### src/rtl/bsg_mem_rmw_pkg.sv
// Shared types and helpers for the byte-masked read-modify-write RAM wrapper.
package bsg_mem_rmw_pkg;

    typedef enum logic [0:0] {
        eIdle  = 1'b0,
        eMerge = 1'b1
    } rmw_state_e;

    // One write-mask bit widens to the eight data bits it governs
    function automatic logic [7:0] expand_mask_bit(input logic m);
        return m ? 8'hFF : 8'h00;
    endfunction

endpackage

### src/rtl/bsg_mem_1rw_sync.sv
// Plain single-port synchronous RAM: one read or one write per cycle, read data a cycle later.
module bsg_mem_1rw_sync #(
    parameter int width_p           = 32,
    parameter int els_p             = 64,
    parameter int latch_last_read_p = 0,
    localparam int addr_width_lp    = (els_p > 1) ? $clog2(els_p) : 1
) (
    input  logic                     clk_i,
    input  logic                     reset_i,
    input  logic [width_p-1:0]       data_i,
    input  logic [addr_width_lp-1:0] addr_i,
    input  logic                     v_i,
    input  logic                     w_i,
    output logic [width_p-1:0]       data_o
);

    logic [width_p-1:0] mem_r [els_p];
    logic [width_p-1:0] data_r;

    // storage array write port, contents intentionally not reset
    always_ff @(posedge clk_i) begin
        if (v_i & w_i) begin
            mem_r[addr_i] <= data_i;
        end
    end

    // registered read port; without last-read latching, a write clears the stale word
    always_ff @(posedge clk_i) begin
        if (reset_i) begin
            data_r <= '0;
        end else if (v_i & ~w_i) begin
            data_r <= mem_r[addr_i];
        end else if ((latch_last_read_p == 0) && v_i) begin
            data_r <= '0;
        end else begin
            data_r <= data_r;
        end
    end

    assign data_o = data_r;

endmodule

### src/rtl/bsg_mem_1rw_sync_mask_rmw_chk.sv
// Protocol and parameter checks for the masked RMW RAM.
module bsg_mem_1rw_sync_mask_rmw_chk #(
    parameter int width_p       = 32,
    parameter int els_p         = 64,
    parameter int addr_width_lp = 6
) (
    input logic                     clk_i,
    input logic                     reset_n_i,
    input logic                     v_i,
    input logic                     ready_o,
    input logic [addr_width_lp-1:0] addr_i,
    input logic                     v_o,
    input logic                     yumi_i
);

    a_addr_range: assert property (@(posedge clk_i) disable iff (!reset_n_i)
        (v_i & ready_o) |-> (int'(addr_i) < els_p));

    a_yumi_legal: assert property (@(posedge clk_i) disable iff (!reset_n_i)
        yumi_i |-> v_o);

    a_width_bytes: assert property (@(posedge clk_i) disable iff (!reset_n_i)
        (width_p % 8) == 0);

endmodule

### src/rtl/bsg_mem_1rw_sync_mask_rmw.sv
// Byte-masked single-port RAM built on an unmasked array; partial writes take a read then a merge write.
module bsg_mem_1rw_sync_mask_rmw
    import bsg_mem_rmw_pkg::*;
#(
    parameter int width_p           = 32,
    parameter int els_p             = 64,
    parameter int latch_last_read_p = 1,
    localparam int addr_width_lp    = (els_p > 1) ? $clog2(els_p) : 1,
    localparam int mask_width_lp    = width_p / 8
) (
    input  logic                     clk_i,
    input  logic                     reset_n_i,
    input  logic                     v_i,
    output logic                     ready_o,
    input  logic                     w_i,
    input  logic [addr_width_lp-1:0] addr_i,
    input  logic [width_p-1:0]       data_i,
    input  logic [mask_width_lp-1:0] w_mask_i,
    output logic                     v_o,
    output logic [width_p-1:0]       data_o,
    input  logic                     yumi_i
);

    rmw_state_e               state_r, state_next_s;
    logic [addr_width_lp-1:0] addr_r;
    logic [width_p-1:0]       wdata_r;
    logic [mask_width_lp-1:0] mask_r;
    logic                     v_r, first_r;
    logic [width_p-1:0]       hold_r;

    logic                     accept_s, full_s, zero_s, rd_s, partial_s;
    logic                     mem_v_s, mem_w_s;
    logic [addr_width_lp-1:0] mem_addr_s;
    logic [width_p-1:0]       mem_wdata_s, mem_rdata_s, bytemask_s, merged_s;

    assign ready_o   = (state_r == eIdle) & (~v_r | yumi_i);
    assign accept_s  = v_i & ready_o;
    assign full_s    = &w_mask_i;
    assign zero_s    = ~|w_mask_i;
    assign rd_s      = accept_s & ~w_i;
    assign partial_s = accept_s & w_i & ~full_s & ~zero_s;

    for (genvar k = 0; k < mask_width_lp; k++) begin : g_mask
        assign bytemask_s[8*k +: 8] = expand_mask_bit(mask_r[k]);
    end

    // the old word arrives from the array in the merge cycle
    assign merged_s = (mem_rdata_s & ~bytemask_s) | (wdata_r & bytemask_s);

    // state register
    always_ff @(posedge clk_i or negedge reset_n_i) begin
        if (!reset_n_i) begin
            state_r <= eIdle;
        end else begin
            state_r <= state_next_s;
        end
    end

    // next-state: a partial write detours through one merge cycle
    always_comb begin
        state_next_s = state_r;
        case (state_r)
            eIdle:   state_next_s = partial_s ? eMerge : eIdle;
            eMerge:  state_next_s = eIdle;
            default: state_next_s = eIdle;
        endcase
    end

    // array port mux: live request when idle, latched merge write otherwise
    always_comb begin
        mem_v_s     = 1'b0;
        mem_w_s     = 1'b0;
        mem_addr_s  = addr_i;
        mem_wdata_s = data_i;
        case (state_r)
            eIdle: begin
                mem_v_s = accept_s & (~w_i | ~zero_s);
                mem_w_s = w_i & full_s;
            end
            eMerge: begin
                mem_v_s     = 1'b1;
                mem_w_s     = 1'b1;
                mem_addr_s  = addr_r;
                mem_wdata_s = merged_s;
            end
            default: begin
                mem_v_s = 1'b0;
                mem_w_s = 1'b0;
            end
        endcase
    end

    // partial-write operands held for the merge cycle
    always_ff @(posedge clk_i or negedge reset_n_i) begin
        if (!reset_n_i) begin
            addr_r  <= '0;
            wdata_r <= '0;
            mask_r  <= '0;
        end else if (partial_s) begin
            addr_r  <= addr_i;
            wdata_r <= data_i;
            mask_r  <= w_mask_i;
        end
    end

    // response slot: filled by a read accept, emptied by yumi
    always_ff @(posedge clk_i or negedge reset_n_i) begin
        if (!reset_n_i) begin
            v_r     <= 1'b0;
            first_r <= 1'b0;
        end else begin
            v_r     <= rd_s | (v_r & ~yumi_i);
            first_r <= rd_s;
        end
    end

    // hold register keeps the word once the array output moves on
    always_ff @(posedge clk_i or negedge reset_n_i) begin
        if (!reset_n_i) begin
            hold_r <= '0;
        end else if (first_r) begin
            hold_r <= mem_rdata_s;
        end else if ((latch_last_read_p == 0) && yumi_i) begin
            hold_r <= '0;
        end else begin
            hold_r <= hold_r;
        end
    end

    assign v_o    = v_r;
    assign data_o = first_r ? mem_rdata_s : hold_r;

    bsg_mem_1rw_sync #(
        .width_p           (width_p),
        .els_p             (els_p),
        .latch_last_read_p (0)
    ) mem (
        .clk_i   (clk_i),
        .reset_i (~reset_n_i),
        .data_i  (mem_wdata_s),
        .addr_i  (mem_addr_s),
        .v_i     (mem_v_s & reset_n_i),
        .w_i     (mem_w_s),
        .data_o  (mem_rdata_s)
    );

    bsg_mem_1rw_sync_mask_rmw_chk #(
        .width_p       (width_p),
        .els_p         (els_p),
        .addr_width_lp (addr_width_lp)
    ) chk (
        .clk_i     (clk_i),
        .reset_n_i (reset_n_i),
        .v_i       (v_i),
        .ready_o   (ready_o),
        .addr_i    (addr_i),
        .v_o       (v_o),
        .yumi_i    (yumi_i)
    );

endmodule

### config.mk
export PLATFORM = ihp-sg13g2
export DESIGN_NAME = bsg_mem_1rw_sync_mask_rmw
export DESIGN_NICKNAME = d
export VERILOG_FILES = /design/src/rtl/bsg_mem_rmw_pkg.sv /design/src/rtl/bsg_mem_1rw_sync.sv /design/src/rtl/bsg_mem_1rw_sync_mask_rmw_chk.sv /design/src/rtl/bsg_mem_1rw_sync_mask_rmw.sv
export SDC_FILE = /design/constraint.sdc
export NUM_CORES = 2
export LEC_CHECK = 0
export BUFFER_PORTS_ARGS = -buffer_cell sg13g2_buf_1
export CAP_MARGIN = 10
export CELL_PAD_IN_SITES_DETAIL_PLACEMENT = 0
export CELL_PAD_IN_SITES_GLOBAL_PLACEMENT = 2
export CORE_MARGIN = 20
export CORE_UTILIZATION = 43
export CTS_CLUSTER_DIAMETER = 200
export DETAILED_ROUTE_END_ITERATION = 10
export PLACE_DENSITY_LB_ADDON = 0.1
export SLEW_MARGIN = 10
export SYNTH_ARGS = -nofsm -noshare
export SYNTH_HDL_FRONTEND = slang
export SYNTH_SLANG_ARGS = --single-unit
### constraint.sdc
create_clock -name clk_i -period 1.56 [get_ports clk_i]
set_input_delay 0.156 -clock clk_i [delete_from_list [all_inputs] [get_ports clk_i]]
set_output_delay 0.156 -clock clk_i [all_outputs]
set_load 0.03 [all_outputs]
==> summary.txt <==
htree depth -> 6
top-count cell post-synth -> mux2_1
root buf cell -> buf_16
Area after DPL -> 213000 sq um
reg-to-reg startpoint -> state_r
Final WS setup -> -0.551 ns
residual DRC count -> 0
VDD IR-drop max -> 15.8 mV
post-route cell area -> 237000 sq um
CTS tree -> done
Cell Area, Synth -> 182000 sq um
cell row count -> 171
post-DP HPWL -> 364000 um
Psw -> 25.2 mW
setup TNS -> -782.35 ns
GRT Util Overall -> 12.4%
GRT overflow -> 0
fraction of layout cells with a size suffix above 1 -> 19.1%
via count -> 65527
Slew headroom -> 80.9%
Flop pwr share -> 54.7%
max-fanout violation count -> 1
Main synth FF type -> dfrbpq_1
status -> finished, violations left
Sw Share -> 17.1%
Layout area overhead -> 29.8%
power share of the combinational group -> 8.0%
Reg2Reg Capture Point -> mem.data_o[14]
Core ar. -> 421000 sq um
Hold Crit Start -> data_i[17]
power per cell area -> 623 nW/um^2
Seq cells post-synth -> 2157
setup violators final -> 2136
P_leak -> 13700 nW
port bufs -> 80
RSZ-0062 raised after global routing -> true
reg-to-reg slack, setup -> -0.55 ns
antenna violations before repair -> 2
NumNets Final -> 10881
Worst Setup Slack post-DPL -> -0.988 ns
clock slew at reported path FFs -> 0.03 ns
hold slack -> 0.258 ns
Synth cell types -> 31
Worst EP required -> 1.90 ns
# clock sinks -> 2157
routed length per instance -> 43.2 um
Total Power -> 147 mW
crit path kind -> flip-flop to flip-flop
Max Cap Violations -> 0
Total Die Area -> 478000 sq um
RD Place Congestion -> 0.458
crit start category -> flip-flop
Tmin final -> 2.11 ns
critical path data arrival time -> 2.46 ns
vias in the first global route -> 72296
top post-synthesis cells by area -> dfrbpq_1 (58%), mux2_1 (23%), a22oi_1 (6.0%)
io pins -> 81
DRT iter0 DRCs -> 2911
well-tap cell count -> 0
FMAX -> 474 MHz
Hold Path Depth -> 3
CP max FO -> 8
global-route wire length before repair -> 655000 um
worst skew pair latency -> 0.48 ns
mean area per synthesized cell -> 26.0 sq um
sequential share of the synthesized area -> 58.0%
Cells after Synth -> 7022
Fin. Hold Viols -> 0
Die X -> 691 um
Post-Route WL -> 469000 um
Hold Path Class -> input port to flip-flop
post-synth top area share -> 58.0%
ANT nets after route -> 0
r2r worst-path depth -> 12
Clock Path Buffers -> 4
CTS Buf Count -> 351
most area-hungry cell type in the Yosys netlist -> dfrbpq_1
Clock Skews -> 0.0183 ns
clock share of power -> 37.2%
CP endpoint kind -> flip-flop
pin count of the biggest net entering global routing -> 17
Warnings, synthesis -> 1
worst-margin pin slew -> 0.479 ns
failing checks -> fanout limit, setup timing
effective utilization at floorplan -> 43.3%
crit share post-route -> 135%
Int Pwr -> 122 mW
DRT Pass-1 Iters -> 5
Hold Path End -> wdata_r[17]
drt via density -> 6.02
Pins Over Slew Limit -> 0
top post-synthesis cells by count -> mux2_1 (2305), dfrbpq_1 (2157), a22oi_1 (1009)
die height -> 691 um
==> cells by family (layout without fill, tap and decap cells) <==
kind of cell | after synthesis | in the layout | synth area share, %
muxes | 2305 | 2305 | 22.9
AOI/OAI and AO/OA | 1126 | 1126 | 6.59
and+or+nand+nor | 614 | 614 | 3.28
DFF | 2157 | 2157 | 58.0
other | 1 | 2082 | 0.00398
buffers and inverters | 819 | 2593 | 9.22
==> worst max path at each step <==
stage | from | endpoint | slack, ns | cells after the start
after floorplan | state_r | mem.data_o[26] | 0.06 | 13
after global placement | state_r | mem.data_o[4] | -1.00 | 14
after detailed placement | state_r | mem.data_o[4] | -0.99 | 14
after CTS | addr_r[0] | mem.data_o[30] | -0.63 | 13
after global routing | state_r | mem.data_o[14] | -0.73 | 12
final | state_r | mem.data_o[14] | -0.55 | 12
==> critical path, cell delays in order, from the launching register on <==
cell and delay, ns:
dfrbpq_2 0.21, and2_1 0.11, or2_2 0.17, buf_16 0.12, buf_16 0.08, buf_16 0.08
mux2_1 0.16, a22oi_1 0.08, nand3_1 0.21, buf_4 0.13, a22oi_1 0.31, and4_1 0.24
o21ai_1 0.07
==> state kept, by name, summed over array words and instances, names as in the netlist <==
signal	flops
first_r	1
v_o	1
hold_r	32
mask_r	4
addr_r	6
wdata_r	32
state_r	1
mem.data_o	32
mem.mem_r	2048
==> final cells by class <==
| cell class | count | area [sq um] |
|---|---|---|
| Antenna cell | 2 | 10.9 |
| Clock buffer | 394 | 17900 |
| Fill cell | 20925 | 184000 |
| Inverter | 7 | 67.1 |
| Multi-Input combinational cell | 4045 | 59900 |
| Sequential cell | 2157 | 106000 |
| Tie cell | 2080 | 15100 |
| Timing Repair Buffer | 2192 | 38100 |
==> power by group through the flow <==
stage | clock network, mW | logic (mW) | registers [mW]
2_1_floorplan | 0 | 5.38 | 80.8
6_report | 54.9 | 11.9 | 80.7
3_3_place_gp | 0 | 10.8 | 81.2
5_1_grt | 57.1 | 12.8 | 80.9
4_1_cts | 55.0 | 11.7 | 80.7
3_5_place_dp | 0 | 10.9 | 81.3
==> cell usage in the layout (no fill, tap or decap), types with 2 or more instances in the layout <==
cell type and count:
a21oi_1 66, a22oi_1 1009, and2_1 8, and4_1 32, antennanp 2, buf_1 563, buf_16 645, buf_2 336
buf_4 512, buf_8 482, dfrbpq_1 2153, dfrbpq_2 4, dlygate4sd3_1 48, inv_1 6, mux2_1 2304, nand2_1 145
nand2_2 71, nand2b_1 2, nand2b_2 4, nand3_1 43, nand4_1 217, nor2_1 37, nor2b_1 37, nor2b_2 10
nor3_1 2, o21ai_1 49, tiehi 2080
==> through the flow <==
stage | std cells | utilization [%]
final | 10877 | 56.3
after CTS | 10851 | 56.1
after global placement | 10306 | 50.7
after global routing | 10876 | 56.3
after floorplan | 9101 | -
after detailed placement | 10312 | 50.7
==> timing repair <==
item	in CTS	in global routing
pin swaps	166	70
setup buffers	107	29
hold buffers	48	0
endpoints found under the setup margin	2130	2144
cloned	0	0
hold endpoints to repair	57	0
gates resized for setup	286	68
==> layer usage <==
layer / global-route usage, % / up-vias / wire [um]
Metal1: - / 33462 / -
Metal2: 26.2 / 31296 / 222000
Metal3: 23.4 / 760 / 241000
Metal4: 0.101 / 9 / 6250
Metal5: 0 / - / 86
Power figures use the tool's default switching activity.
